File: src/rtl/ib_trace_arbiter_if.sv
// ---------------------------------------------------------------------------
// ib_trace_arbiter_if
// Bundles the trace-source handshake and the input-buffer write port of the
// trace arbiter.
//   src_valid/src_eof/src_vector : beats offered by each trace source
//   src_ready                    : per-source accept (valid & ready)
//   ib_deq                       : buffer popped one entry this cycle
//   ib_enqueue/ib_eof/ib_vector  : registered write into the input buffer
// Modports: slave = arbiter view, master = probe/buffer side view.
// ---------------------------------------------------------------------------
interface ib_trace_arbiter_if #(
    parameter int N          = 8,
    parameter int DATA_WIDTH = 32,
    parameter int NUM_SRC    = 2
);
    logic [NUM_SRC-1:0]                          src_valid;
    logic [NUM_SRC-1:0]                          src_eof;
    logic [NUM_SRC-1:0][N-1:0][DATA_WIDTH-1:0]   src_vector;
    logic [NUM_SRC-1:0]                          src_ready;
    logic                                        ib_deq;
    logic                                        ib_enqueue;
    logic                                        ib_eof;
    logic [N-1:0][DATA_WIDTH-1:0]                ib_vector;

    modport slave (
        input  src_valid, src_eof, src_vector, ib_deq,
        output src_ready, ib_enqueue, ib_eof, ib_vector
    );

    modport master (
        output src_valid, src_eof, src_vector, ib_deq,
        input  src_ready, ib_enqueue, ib_eof, ib_vector
    );
endinterface

File: src/rtl/ib_trace_arbiter.sv
// ---------------------------------------------------------------------------
// ib_trace_arbiter
// Shares the input buffer between NUM_SRC trace sources. Arbitrates once per
// frame, holds the owner until its eof beat is accepted, tracks free buffer
// entries so the buffer is never written while full, and owns the trace
// enable / priority-mode config register.
// Ports:
//   clk, rst_n   : clock, async active-low reset
//   bus          : source handshake + buffer write port (slave modport)
//   config_id    : config address, register loads when it equals CFG_ID
//   config_data  : [0]=trace_en [1]=prio_mode (0 round-robin, 1 fixed src0)
//   ib_tracing   : current trace_en
//   grant_id     : owner of the current / last frame
//   credits      : free buffer entries (0..IB_DEPTH-1)
//
// state | meaning
// IDLE  | no owner; arbitrate when tracing and any source valid
// BUSY  | owner streams beats, back to IDLE on accepted eof
// DRAIN | tracing dropped mid-frame; owner finishes its frame, then IDLE
// ---------------------------------------------------------------------------
module ib_trace_arbiter #(
    parameter int         N          = 8,
    parameter int         DATA_WIDTH = 32,
    parameter int         IB_DEPTH   = 4,
    parameter int         NUM_SRC    = 2,
    parameter logic [7:0] CFG_ID     = 8'd1,
    localparam int        PTR_W      = $clog2(NUM_SRC),
    localparam int        CRED_W     = $clog2(IB_DEPTH) + 1
) (
    input  logic                 clk,
    input  logic                 rst_n,
    ib_trace_arbiter_if.slave    bus,
    input  logic [7:0]           config_id,
    input  logic [7:0]           config_data,
    output logic                 ib_tracing,
    output logic [PTR_W-1:0]     grant_id,
    output logic [CRED_W-1:0]    credits
);

    localparam logic [CRED_W-1:0] MAX_CRED = CRED_W'(IB_DEPTH - 1);

    typedef enum logic [1:0] {
        IDLE  = 2'd0,
        BUSY  = 2'd1,
        DRAIN = 2'd2
    } state_t;

    state_t                        state, state_nxt;
    logic                          trace_en;
    logic                          prio_mode;
    logic [PTR_W-1:0]              rr_ptr;
    logic [PTR_W-1:0]              grant_nxt;
    logic [PTR_W-1:0]              winner;
    logic                          found;
    int                            idx;
    logic [NUM_SRC-1:0]            ready;
    logic                          accept;
    logic                          acc_eof;
    logic                          enq_q;
    logic                          eof_q;
    logic [N-1:0][DATA_WIDTH-1:0]  vec_q;
    logic                          unused_cfg;

    assign unused_cfg     = ^config_data[7:2];
    assign ib_tracing     = trace_en;
    assign bus.src_ready  = ready;
    assign bus.ib_enqueue = enq_q;
    assign bus.ib_eof     = eof_q;
    assign bus.ib_vector  = vec_q;

    // Winner selection: fixed mode takes the lowest valid index, round-robin
    // scans upward from rr_ptr with wrap.
    always_comb begin
        winner = '0;
        found  = 1'b0;
        idx    = 0;
        if (prio_mode) begin
            for (int i = 0; i < NUM_SRC; i++) begin
                if (!found && bus.src_valid[i]) begin
                    winner = PTR_W'(i);
                    found  = 1'b1;
                end
            end
        end else begin
            for (int i = 0; i < NUM_SRC; i++) begin
                idx = int'(rr_ptr) + i;
                if (idx >= NUM_SRC) idx = idx - NUM_SRC;
                if (!found && bus.src_valid[idx]) begin
                    winner = PTR_W'(idx);
                    found  = 1'b1;
                end
            end
        end
    end

    always_comb begin
        state_nxt = state;
        grant_nxt = grant_id;
        ready     = '0;
        accept    = 1'b0;
        acc_eof   = 1'b0;
        case (state)
            IDLE: begin
                if (trace_en && found) begin
                    grant_nxt = winner;
                    state_nxt = BUSY;
                end
            end
            BUSY, DRAIN: begin
                // Ready is masked at zero credits so the buffer never overflows.
                if (bus.src_valid[grant_id] && (credits != '0)) begin
                    ready[grant_id] = 1'b1;
                    accept          = 1'b1;
                    acc_eof         = bus.src_eof[grant_id];
                end
                if (acc_eof) begin
                    state_nxt = IDLE;
                end else if (state == BUSY && !trace_en) begin
                    state_nxt = DRAIN;
                end else if (state == DRAIN && trace_en) begin
                    state_nxt = BUSY;
                end
            end
            default: state_nxt = IDLE;
        endcase
    end

    always_ff @(posedge clk or negedge rst_n) begin
        if (!rst_n) begin
            state     <= IDLE;
            trace_en  <= 1'b0;
            prio_mode <= 1'b0;
            rr_ptr    <= '0;
            grant_id  <= '0;
            credits   <= MAX_CRED;
        end else begin
            state    <= state_nxt;
            grant_id <= grant_nxt;
            if (acc_eof) begin
                rr_ptr <= (grant_id == PTR_W'(NUM_SRC - 1)) ? '0 : grant_id + 1'b1;
            end
            if (config_id == CFG_ID) begin
                trace_en  <= config_data[0];
                prio_mode <= config_data[1];
            end
            // Simultaneous accept and pop leaves the count unchanged; a pop
            // while already at the maximum is ignored.
            case ({accept, bus.ib_deq})
                2'b10:   credits <= credits - 1'b1;
                2'b01:   if (credits != MAX_CRED) credits <= credits + 1'b1;
                default: credits <= credits;
            endcase
        end
    end

    always_ff @(posedge clk or negedge rst_n) begin
        if (!rst_n) begin
            enq_q <= 1'b0;
            eof_q <= 1'b0;
            vec_q <= '0;
        end else begin
            enq_q <= accept;
            eof_q <= acc_eof;
            if (accept) vec_q <= bus.src_vector[grant_id];
        end
    end

endmodule

File: src/flat_wrapper.sv
// flat-port wrapper written by rule: the top's interface ports become plain ports
module ib_trace_arbiter_flat 
#(
    parameter int         N          = 8,
    parameter int         DATA_WIDTH = 32,
    parameter int         IB_DEPTH   = 4,
    parameter int         NUM_SRC    = 2,
    parameter logic [7:0] CFG_ID     = 8'd1,
    localparam int        PTR_W      = $clog2(NUM_SRC),
    localparam int        CRED_W     = $clog2(IB_DEPTH) + 1
)
  (clk, rst_n, config_id, config_data, ib_tracing, grant_id, credits, bus_src_valid, bus_src_eof, bus_src_vector, bus_ib_deq, bus_src_ready, bus_ib_enqueue, bus_ib_eof, bus_ib_vector);
  ib_trace_arbiter_if #(.N(N), .DATA_WIDTH(DATA_WIDTH), .NUM_SRC(NUM_SRC)) bus_i ();
  input  logic clk;
  input  logic rst_n;
  input  logic [7:0] config_id;
  input  logic [7:0] config_data;
  output logic ib_tracing;
  output logic [PTR_W-1:0] grant_id;
  output logic [CRED_W-1:0] credits;
  input wire logic [$bits(bus_i.src_valid)-1:0] bus_src_valid;
  input wire logic [$bits(bus_i.src_eof)-1:0] bus_src_eof;
  input wire logic [$bits(bus_i.src_vector)-1:0] bus_src_vector;
  input wire logic [$bits(bus_i.ib_deq)-1:0] bus_ib_deq;
  output wire logic [$bits(bus_i.src_ready)-1:0] bus_src_ready;
  output wire logic [$bits(bus_i.ib_enqueue)-1:0] bus_ib_enqueue;
  output wire logic [$bits(bus_i.ib_eof)-1:0] bus_ib_eof;
  output wire logic [$bits(bus_i.ib_vector)-1:0] bus_ib_vector;
  assign bus_i.src_valid = bus_src_valid;
  assign bus_i.src_eof = bus_src_eof;
  assign bus_i.src_vector = bus_src_vector;
  assign bus_i.ib_deq = bus_ib_deq;
  assign bus_src_ready = bus_i.src_ready;
  assign bus_ib_enqueue = bus_i.ib_enqueue;
  assign bus_ib_eof = bus_i.ib_eof;
  assign bus_ib_vector = bus_i.ib_vector;
  ib_trace_arbiter #(.N(N), .DATA_WIDTH(DATA_WIDTH), .IB_DEPTH(IB_DEPTH), .NUM_SRC(NUM_SRC), .CFG_ID(CFG_ID)) u_core (.clk(clk), .rst_n(rst_n), .bus(bus_i), .config_id(config_id), .config_data(config_data), .ib_tracing(ib_tracing), .grant_id(grant_id), .credits(credits));
endmodule
File: config.mk
export PLATFORM = ihp-sg13g2
export DESIGN_NAME = ib_trace_arbiter_flat
export DESIGN_NICKNAME = d
export VERILOG_FILES = /design/src/rtl/ib_trace_arbiter_if.sv /design/src/rtl/ib_trace_arbiter.sv /design/src/flat_wrapper.sv
export SDC_FILE = /design/constraint.sdc
export NUM_CORES = 1
export LEC_CHECK = 0
export BUFFER_PORTS_ARGS = -buffer_cell sg13g2_buf_4
export CORE_MARGIN = 30
export CORE_UTILIZATION = 47
export DETAILED_ROUTE_END_ITERATION = 16
export MAX_ROUTING_LAYER = Metal4
export PLACE_DENSITY = 0.88
export SLEW_MARGIN = 10
export SYNTH_ARGS = -nofsm -noshare
export SYNTH_HDL_FRONTEND = slang
export SYNTH_SLANG_ARGS = --single-unit
export TNS_END_PERCENT = 5
File: constraint.sdc
create_clock -name clk -period 1.2 [get_ports clk]
set_input_delay 0.06 -clock clk [delete_from_list [all_inputs] [get_ports clk]]
set_output_delay 0.06 -clock clk [all_outputs]
set_load 0.005 [all_outputs]
Word level (Yosys, flattened, before mapping)
Index checks and enable logic that the tools add are counted.
{"block": "word_totals", "regBits": 267, "latch_bits": 0, "ram_bits": 0, "romBits": 0, "inputBits": 535, "out_inout_bits": 265, "wordCells": 98, "memories": 0}
{"block": "classes", "addsub": 6, "multipliers": 0, "div_mod_pow": 0, "n_lt_le_gt_ge": 6, "eq_ne": 9, "shifts": 0, "mux": 44, "n_bitwise": 0, "n_reduce_logical": 17}
{"operator": "256-bit 2-to-1 mux", "n": 2}
{"operator": "32-bit 2-to-1 mux", "n": 4}
{"operator": "32-bit by 3-bit < comparator with 1-bit output, second input constant", "n": 2}
{"operator": "32-bit by 3-bit greater-or-equal comparator with 1-bit output, second input constant", "n": 1}
{"operator": "32-bit by 3-bit subtractor with 32-bit output, second input constant", "n": 1}
{"operator": "1-bit 2-to-1 mux", "n": 28}
{"operator": "2-bit 2-to-1 mux", "n": 6}
{"operator": "8-bit by 1-bit == test with 1-bit output, second input constant", "n": 1}
{"operator": "1-bit logical AND", "n": 7}
{"operator": "3-bit one-hot mux with 2 select lines", "n": 1}
{"operator": "2-bit AND reduction", "n": 3}
{"operator": "2-bit by 1-bit == test with 1-bit output, second input constant", "n": 2}
{"operator": "2-bit == test, second input constant", "n": 2}
{"operator": "2-bit by 1-bit inequality test with 1-bit output, second input constant", "n": 2}
{"operator": "4-bit by 1-bit inequality test with 1-bit output, second input constant", "n": 1}
{"operator": "2-bit one-hot mux with 2 select lines", "n": 1}
{"operator": "3-bit by 1-bit adder with 3-bit output, second input constant", "n": 1}
{"operator": "1-bit logical NOT", "n": 3}
{"operator": "3-bit 2-to-1 mux", "n": 1}
{"operator": "3-bit by 2-bit inequality test with 1-bit output, second input constant", "n": 1}
{"operator": "3-bit nonzero test", "n": 1}
{"operator": "1-bit by 2-bit subtractor with 3-bit output, second input constant", "n": 1}
{"operator": "3-bit by 1-bit subtractor with 3-bit output, second input constant", "n": 1}
{"operator": "1-bit by 1-bit adder with 2-bit output, second input constant", "n": 1}
{"operator": "8 further kinds", "n": 8}

Depth between registers and ports, before layout
Gate-level depths: netlist of the first run.
{"block": "logic_depth", "ltp_word": 15, "ltp_mapped": 9, "ltp_nobuf": 5}

Worst setup path after synthesis of the first run
OpenSTA, ideal clock, no wires.
{"block": "synth_path", "path_type": "reg-to-reg", "from": "register u_core.state[1]", "to": "register u_core.vec_q, in the netlist u_core.bus.ib_vector[100]", "setup_time_ns": 0.128, "arrival_ns": 0.935, "t_required_ns": 1.072, "slack_ns": 0.137, "stages_incl_launch_ff": 8, "n_path_buf": 4, "period_less_slack_ns": 1.063, "path_cell_list": "dfrbpq_1 -> xor2_1 -> nand3_1 -> buf_4 -> buf_16 -> buf_16 -> buf_16 -> o21ai_1"}
{"block": "synth_between", "elab_chain_len": 3, "elab_cells_between_ends": 4}
{"element": "start: declaration", "line": "ib_trace_arbiter.sv:48", "rtl": "state_t state, state_nxt;"}
{"element": "start signal: assignment", "line": "ib_trace_arbiter.sv:137", "rtl": "state <= state_nxt;"}
{"element": "2-bit == test or 2-bit by 1-bit == test with 1-bit output (tied branches)", "line": "ib_trace_arbiter.sv:102", "rtl": "case (state)"}
{"element": "2-bit OR reduction (*)", "line": "ib_trace_arbiter.sv:102"}
{"element": "1-bit 2-to-1 mux (*)", "line": "ib_trace_arbiter.sv:102"}
{"element": "end signal: assignment", "line": "ib_trace_arbiter.sv:164", "rtl": "if (accept) vec_q <= bus.src_vector[grant_id];"}
{"element": "end: declaration", "line": "ib_trace_arbiter.sv:61", "rtl": "logic [N-1:0][DATA_WIDTH-1:0] vec_q;"}
Every way passes the cells marked *; elsewhere a longest branch is shown, timed or not.
A chain may end at the register's enable or synchronous reset.

Worst setup path in the final report of the first run
{"block": "layout_path", "from": "register u_core.grant_id", "to": "register u_core.vec_q, in the netlist u_core.bus.ib_vector[135]"}
{"block": "layout_between", "elab_chain_len": 5, "elab_cells_between_ends": 7}
{"element": "start: declaration", "line": "ib_trace_arbiter.sv:36", "rtl": "output logic [PTR_W-1:0] grant_id,"}
{"element": "start signal: assignment", "line": "ib_trace_arbiter.sv:138", "rtl": "grant_id <= grant_nxt;"}
{"element": "1-bit 2-to-1 mux (implied by the code) (2 in series)", "line": "ib_trace_arbiter.sv:111", "rtl": "if (bus.src_valid[grant_id] && (credits != '0)) begin"}
{"element": "1-bit logical AND", "line": "ib_trace_arbiter.sv:111"}
{"element": "1-bit 2-to-1 mux", "line": "ib_trace_arbiter.sv:111"}
{"element": "1-bit 2-to-1 mux", "line": "ib_trace_arbiter.sv:102"}
Several ways; a longest one is shown, not always the timed one. The select of a mux whose other input is x is not followed.

==> results.md, run 1 <==
* Status: finished, violations left
* Violated checks: setup timing
* Switching Fraction at 0.328
* Wire per inst at around 47 um
* Kind of critical path: flop to flop
* Leakage power at 1170 nW
* Final Cell Area at around 43000 um^2
* Prevailing post-synth register cell: dfrbpq_1
* Yosys warning total at 1
* Starting Density at 0.474
* Setup violators final at between 200 and 250
* Critical Path Fanout Max at 8
* Syn_nets at 2000
* Gr usage total at 0.244
* Vias at about 19000
* Switching pwr at ~15 mW
* Post-synthesis sequential area ratio at 0.533
* Max Cap Viol at 0
* FF+latch count, synth at between 200 and 300
* Crit. End Element: flop
* Tcrit/Tclk final at 1.19
* Setup Skew at around 0.016 ns
* IO Pins at 800
* Setup TNS at -13.79 ns
* Worst-Margin Slew at 0.290 ns
* Well-Tap Cells at 0
* Max clock buf depth at 3
* Final Core Density at 0.823
* Vias in the first global route at 17100
* Final worst slack at -0.228 ns
* Total iterations of the first detailed-routing run at 8
* Post-Syn Instances at roughly 1500
* Most common cell after layout, fill and taps aside: buf_4
* Clk Latency, worst-skew pair at 0.31 ns
* Fmax at 700 MHz
* Post-Syn Area at about 25000 um^2
* DRC at 0
* Peak VDD IR at 13300 uV
* # nets final at 3214
* Commonest cells after routing, fill and taps aside: buf_4, dfrbpq_1, o21ai_1
* GP Congestion at 0.835
* First-pass GRT wire length at ~160 mm
* Via/cell ratio at 7.04
* Port Buffers at around 800
* Antenna violations before repair at 0
* Fill cells at approximately 1400
* Row cnt at 60
* Area growth from synthesis to layout at 73.5%
* Dpl ws at -0.0725 ns
* Clock power share at 0.182
* Total Power at between 40 and 50 mW
* Placed Instances at 2407
* Max_slew headroom at 0.884
* Iter 0 DRT Violations at 1938
* Clock transition at path regs at 0.03 ns
* Area post-placement at 36300 um^2
* Total CTS buffers at 43
* Chip Height at 288 um
* Reg power frac at 0.419
* Core region area at between 50000 and 60000 um^2
* Tmin final at roughly 1.4 ns
* Pins over their fanout limit at 0
* Largest net degree at the start of global routing at 9
* DIE AREA at 83200 um^2
* GR Overflow Total at 0
* Root buffer cell: buf_8
* Power Density at roughly 1100 nW/um^2
* Final hold violations at 0
* Power Internal at 31.3 mW
* Post-route non-filler standard cell count at 2684
* HP Class: primary input to flop
* Startpoint Class: flop
* Worst EP arrival at 1.56 ns
* Critical Path RT at 1.33 ns
* Sink Count at roughly 270
* Htree depth at 3
* CTS tree: built
* Hold WS at approximately 0.017 ns
* Post-synth cell types at 26
* Reg2reg path depth at 7
* Routed wire length at between 100 and 150 mm
* Fraction of layout cells with a size suffix above 1 at 0.375
* Logic pwr share at 0.399
* Die width at 288 um
* Diodes inserted at 0
* RSZ-0062 raised after global routing: true
* Dpl hpwl at ~79 mm
* Final antenna-violating net count at 0
* Final Max Tran Viols at 0
* Avg Inst Size Synth at roughly 17 um^2
* Worst Hold Depth at 3
[path summary, 6_finish.rpt]
| path | start | to | slack [ns] |
|---|---|---|---|
| worst max-delay path | u_core.grant_id | u_core.bus.ib_vector[135] | -0.23 |
| worst min-delay path | bus_src_vector[435] | u_core.bus.ib_vector[179] | 0.02 |
| max in group asynchronous | rst_n | u_core.bus.ib_vector[209] | 0.15 |
| worst max register to register | u_core.grant_id | u_core.bus.ib_vector[135] | -0.23 |
| min in group asynchronous | rst_n | u_core.bus.ib_vector[208] | 0.39 |
| worst min register to register | u_core.bus.ib_vector[250] | u_core.bus.ib_vector[250] | 0.28 |
[critical path: stages, from the launching register on]
cell and delay, ns:
dfrbpq_2 0.19, buf_4 0.11, buf_8 0.11, buf_2 0.13, buf_1 0.16, nor2b_1 0.18
a21oi_1 0.14, o21ai_1 0.23
[cells in the mapped netlist, types with 4 or more instances]
cell type  count  share of area
dfrbpq_1     267           0.53
nand2_1      263          0.078
o21ai_1      262          0.097
a21oi_1      260          0.096
nor2b_1      257          0.095
buf_1         55          0.016
buf_16        24          0.044
buf_2         21         0.0078
buf_8         17          0.016
inv_1          6         0.0013
nor2_1         5         0.0015
mux2_1         4         0.0030
[routing by layer]
layer | vias up | global-route usage | wire length (um)
Metal1 | 7578 | - | -
Metal3 | 1885 | 0.270 | 54200
Metal4 | 0 | 0.0320 | 16800
Metal2 | 9430 | 0.423 | 56400
Metal5 | - | - | 0
[cells by family after synthesis]
| kind of cell | count (synthesis) | share of synthesized area |
|---|---|---|
| DFF | 267 | 0.533 |
| AOI/OAI and AO/OA | 525 | 0.194 |
| muxes | 4 | 0.00296 |
| buffers and inverters | 126 | 0.0876 |
| xor gates and xnor gates | 1 | 0.000592 |
| and+or+nand+nor | 542 | 0.181 |
[power by group through the flow]
stage | combinational (mW) | sequential (mW) | clock, mW
detailed placement | 15.2 | 19.1 | 0
CTS | 16.1 | 19.1 | 8.21
global placement | 14.6 | 19.0 | 0
global route | 19.4 | 19.7 | 8.71
floorplan | 6.67 | 18.7 | 0
finish | 18.6 | 19.6 | 8.49
[registers in the layout (all words and copies together) (netlist names)]
signal,cells
u_core.bus.ib_vector,256
u_core.credits,3
u_core.state,2
u_core.bus.ib_enqueue,1
u_core.bus.ib_eof,1
u_core.grant_id,1
u_core.ib_tracing,1
u_core.prio_mode,1
u_core.rr_ptr,1
[final cells by class]
class                      count  area [um^2]  area share
clock buffer                  50         2070      0.0487
sequential                   267        13100       0.307
timing repair buffer        1288        18000       0.423
inverter                       7         50.8     0.00119
multi-input combinational   1072         9350       0.220
[what timing repair did]
item	in CTS	in global routing
gates resized for setup	54	70
hold endpoints to repair	163	12
hold buffers	200	12
setup endpoints to repair	103	257
setup buffers	11	5
pin swaps	17	68
Note: power is estimated with default switching activity, not from simulation.
==> run 2, diff against run 1 <==
- CORE_AREA: default -> 17 17 258 261
- CORE_MARGIN: 30 -> default
- CORE_UTILIZATION: 47 -> default
- DIE_AREA: default -> 0 0 275 278
- PLACE_DENSITY: 0.88 -> 0.81
- clock period: 1.2 -> 1.7 ns (I/O delays scaled with it)
==> run 2 against run 1 <==
  * The flow now finishes without violations
  * Sequential cell count unchanged
  * Global-route usage shrank 6.0 points
  * Critical endpoint is now bus_src_ready[0]
  * Wire length fell by 37%
  * Largest cell class unchanged
  * Largest power group unchanged
==> results.md, run 2 (synthesized netlist as in run 1, its figures left out) <==
* Total CTS buffers at 43
* Critical R2R Launch: u_core.grant_id
* Peak VDD IR at 18200 uV
* Top routing layer used: Metal4
* Chip Height at roughly 280 um
* Area growth from synthesis to layout at 62.8%
* Vias at 14500
* R2R Setup Slk at 0.20 ns
* Largest net degree at the start of global routing at 9
* Antenna violations before repair at 0
* Max_slew headroom at 0.907
* Total iterations of the first detailed-routing run at 7
* Worst Hold End: u_core.bus.ib_vector[120]
* Die width at between 200 and 300 um
* Gr usage total at 0.184
* Htree depth at 3
* Final worst slack at between 0.15 and 0.2 ns
* Power Density at around 740 nW/um^2
* Wire per inst at approximately 31 um
* Dpl ws at 0.189 ns
* Critical Path RT at ~1.6 ns
* Row cnt at 64
* Core region area at 58200 um^2
* Routed wire length on Metal3 at 38.0 mm
* Worst EP arrival at between 1 and 1.5 ns
* Metal4 wire len at around 3 mm
* Most common cell after layout, fill and taps aside: buf_4
* Final Max Tran Viols at 0
* # nets final at 3081
* Final hold violations at 0
* Max Cap Viol at 0
* Port Buffers at between 700 and 800
* Reg2reg path depth at 8
* Setup TNS at 0 ns
* Pins over their fanout limit at 0
* Worst hold start: bus_src_vector[376]
* DIE AREA at roughly 76000 um^2
* Kind of critical path: flop to primary output
* Setup violators final at 0
* Vias in the first global route at approximately 15000
* Iter 0 DRT Violations at around 910
* Critical Path Fanout Max at 8
* Max reg flops at roughly 260
* Commonest cells after routing, fill and taps aside: buf_4, dfrbpq_1, nand2_1
* RSZ-0062 raised after global routing: false
* Status: complete, no violations
* HP Class: primary input to flop
* Hold WS at between 0.03 and 0.04 ns
* Leakage power at roughly 1600 nW
* Starting Density at 0.422
* Total Power at between 20 and 30 mW
* Post-CTS Setup Repair Bufs at 0
* Tcrit/Tclk final at 0.904
* First-pass GRT wire length at approximately 120 mm
* CTS tree: built
* Startpoint Class: flop
* Sink Count at about 270
* Clk Latency, worst-skew pair at 0.30 ns
* Worst Hold Depth at 3
* Setup Skew at 0.00816 ns
* FF-to-FF End: u_core.bus.ib_vector[205]
* Crit. End Element: primary output
* Final antenna-violating net count at 0
* IO Pins at 800
* Routed wire length at approximately 80 mm
* Max clock buf depth at 3
* Metal2 wire length at just under 40 mm
* GP Congestion at around 0.81
* Fraction of layout cells with a size suffix above 1 at 0.337
* Via/cell ratio at between 5 and 6
* Tmin final at approximately 1.5 ns
* DRC at 0
* Dpl hpwl at approximately 65 mm
* Fmax at approximately 650 MHz
* Worst-Margin Slew at between 0.2 and 0.25 ns
* Clock transition at path regs at roughly 0.030 ns
* Root buffer cell: buf_8
* Diodes inserted at 0
* Well-Tap Cells at 0
* GR Overflow Total at 0
## run 2: cell types whose count changed in the layout (fill, tap and decap cells not counted), moves of 5 or more
cell           change
buf_16             -5
dlygate4sd3_1     -76
buf_2             -74
buf_8             -21
nand2_1            +5
buf_1             +77
buf_4             -34
nand2_2            -5
## run 2: stage by stage
step / instance area (um^2) / util / instances
after global placement: 35600 / 0.612 / 2365
after floorplan: 24500 / - / 1465
final: 39900 / 0.686 / 2551
after global routing: 39900 / 0.686 / 2551
after detailed placement: 35600 / 0.612 / 2365
after CTS: 39800 / 0.685 / 2545
## run 2: critical path: stages (launching register included)
cell and delay [ns]:
dfrbpq_1 0.22, xor2_1 0.23, nand3_1 0.13, buf_4 0.11, buf_1 0.13, buf_2 0.15, nor2_1 0.08, buf_4 0.11
## run 2: routing by layer
layer | vias up | GRT usage
Metal5 | - | -
Metal4 | 0 | 0.00445
Metal3 | 393 | 0.221
Metal2 | 6792 | 0.313
Metal1 | 7303 | -
## run 2: how the worst max path moves through the flow
| stage | startpoint | to | slack [ns] | depth (start not counted) |
|---|---|---|---|---|
| after CTS | u_core.grant_id | bus_src_ready[1] | 0.08 | 8 |
| final | u_core.state[0] | bus_src_ready[0] | 0.16 | 7 |
| after detailed placement | u_core.grant_id | u_core.bus.ib_vector[13] | 0.19 | 8 |
| after global routing | u_core.state[0] | bus_src_ready[0] | 0.009 | 7 |
| after global placement | u_core.grant_id | u_core.bus.ib_vector[14] | 0.26 | 8 |
| after floorplan | u_core.state[1] | u_core.bus.ib_vector[100] | 0.64 | 7 |
## run 2: area by class of cell
cell class	instances	area, um^2
clock buffer	50	2070
sequential	267	13100
timing repair buffer	1155	15400
multi-input combinational	1072	9310
inverter	7	39.9
fill	2516	18200
## run 2: power breakdown
part | internal, mW | switching, mW
clock | 3.88 | 1.89
combinational | 5.03 | 5.28
sequential | 12.4 | 1.06
## run 2: timing repair
action / CTS / global route
hold buffers: 130 / 6
setup endpoints to repair: 0 / 3
hold endpoints to repair: 124 / 6
gates resized for setup: 0 / 5
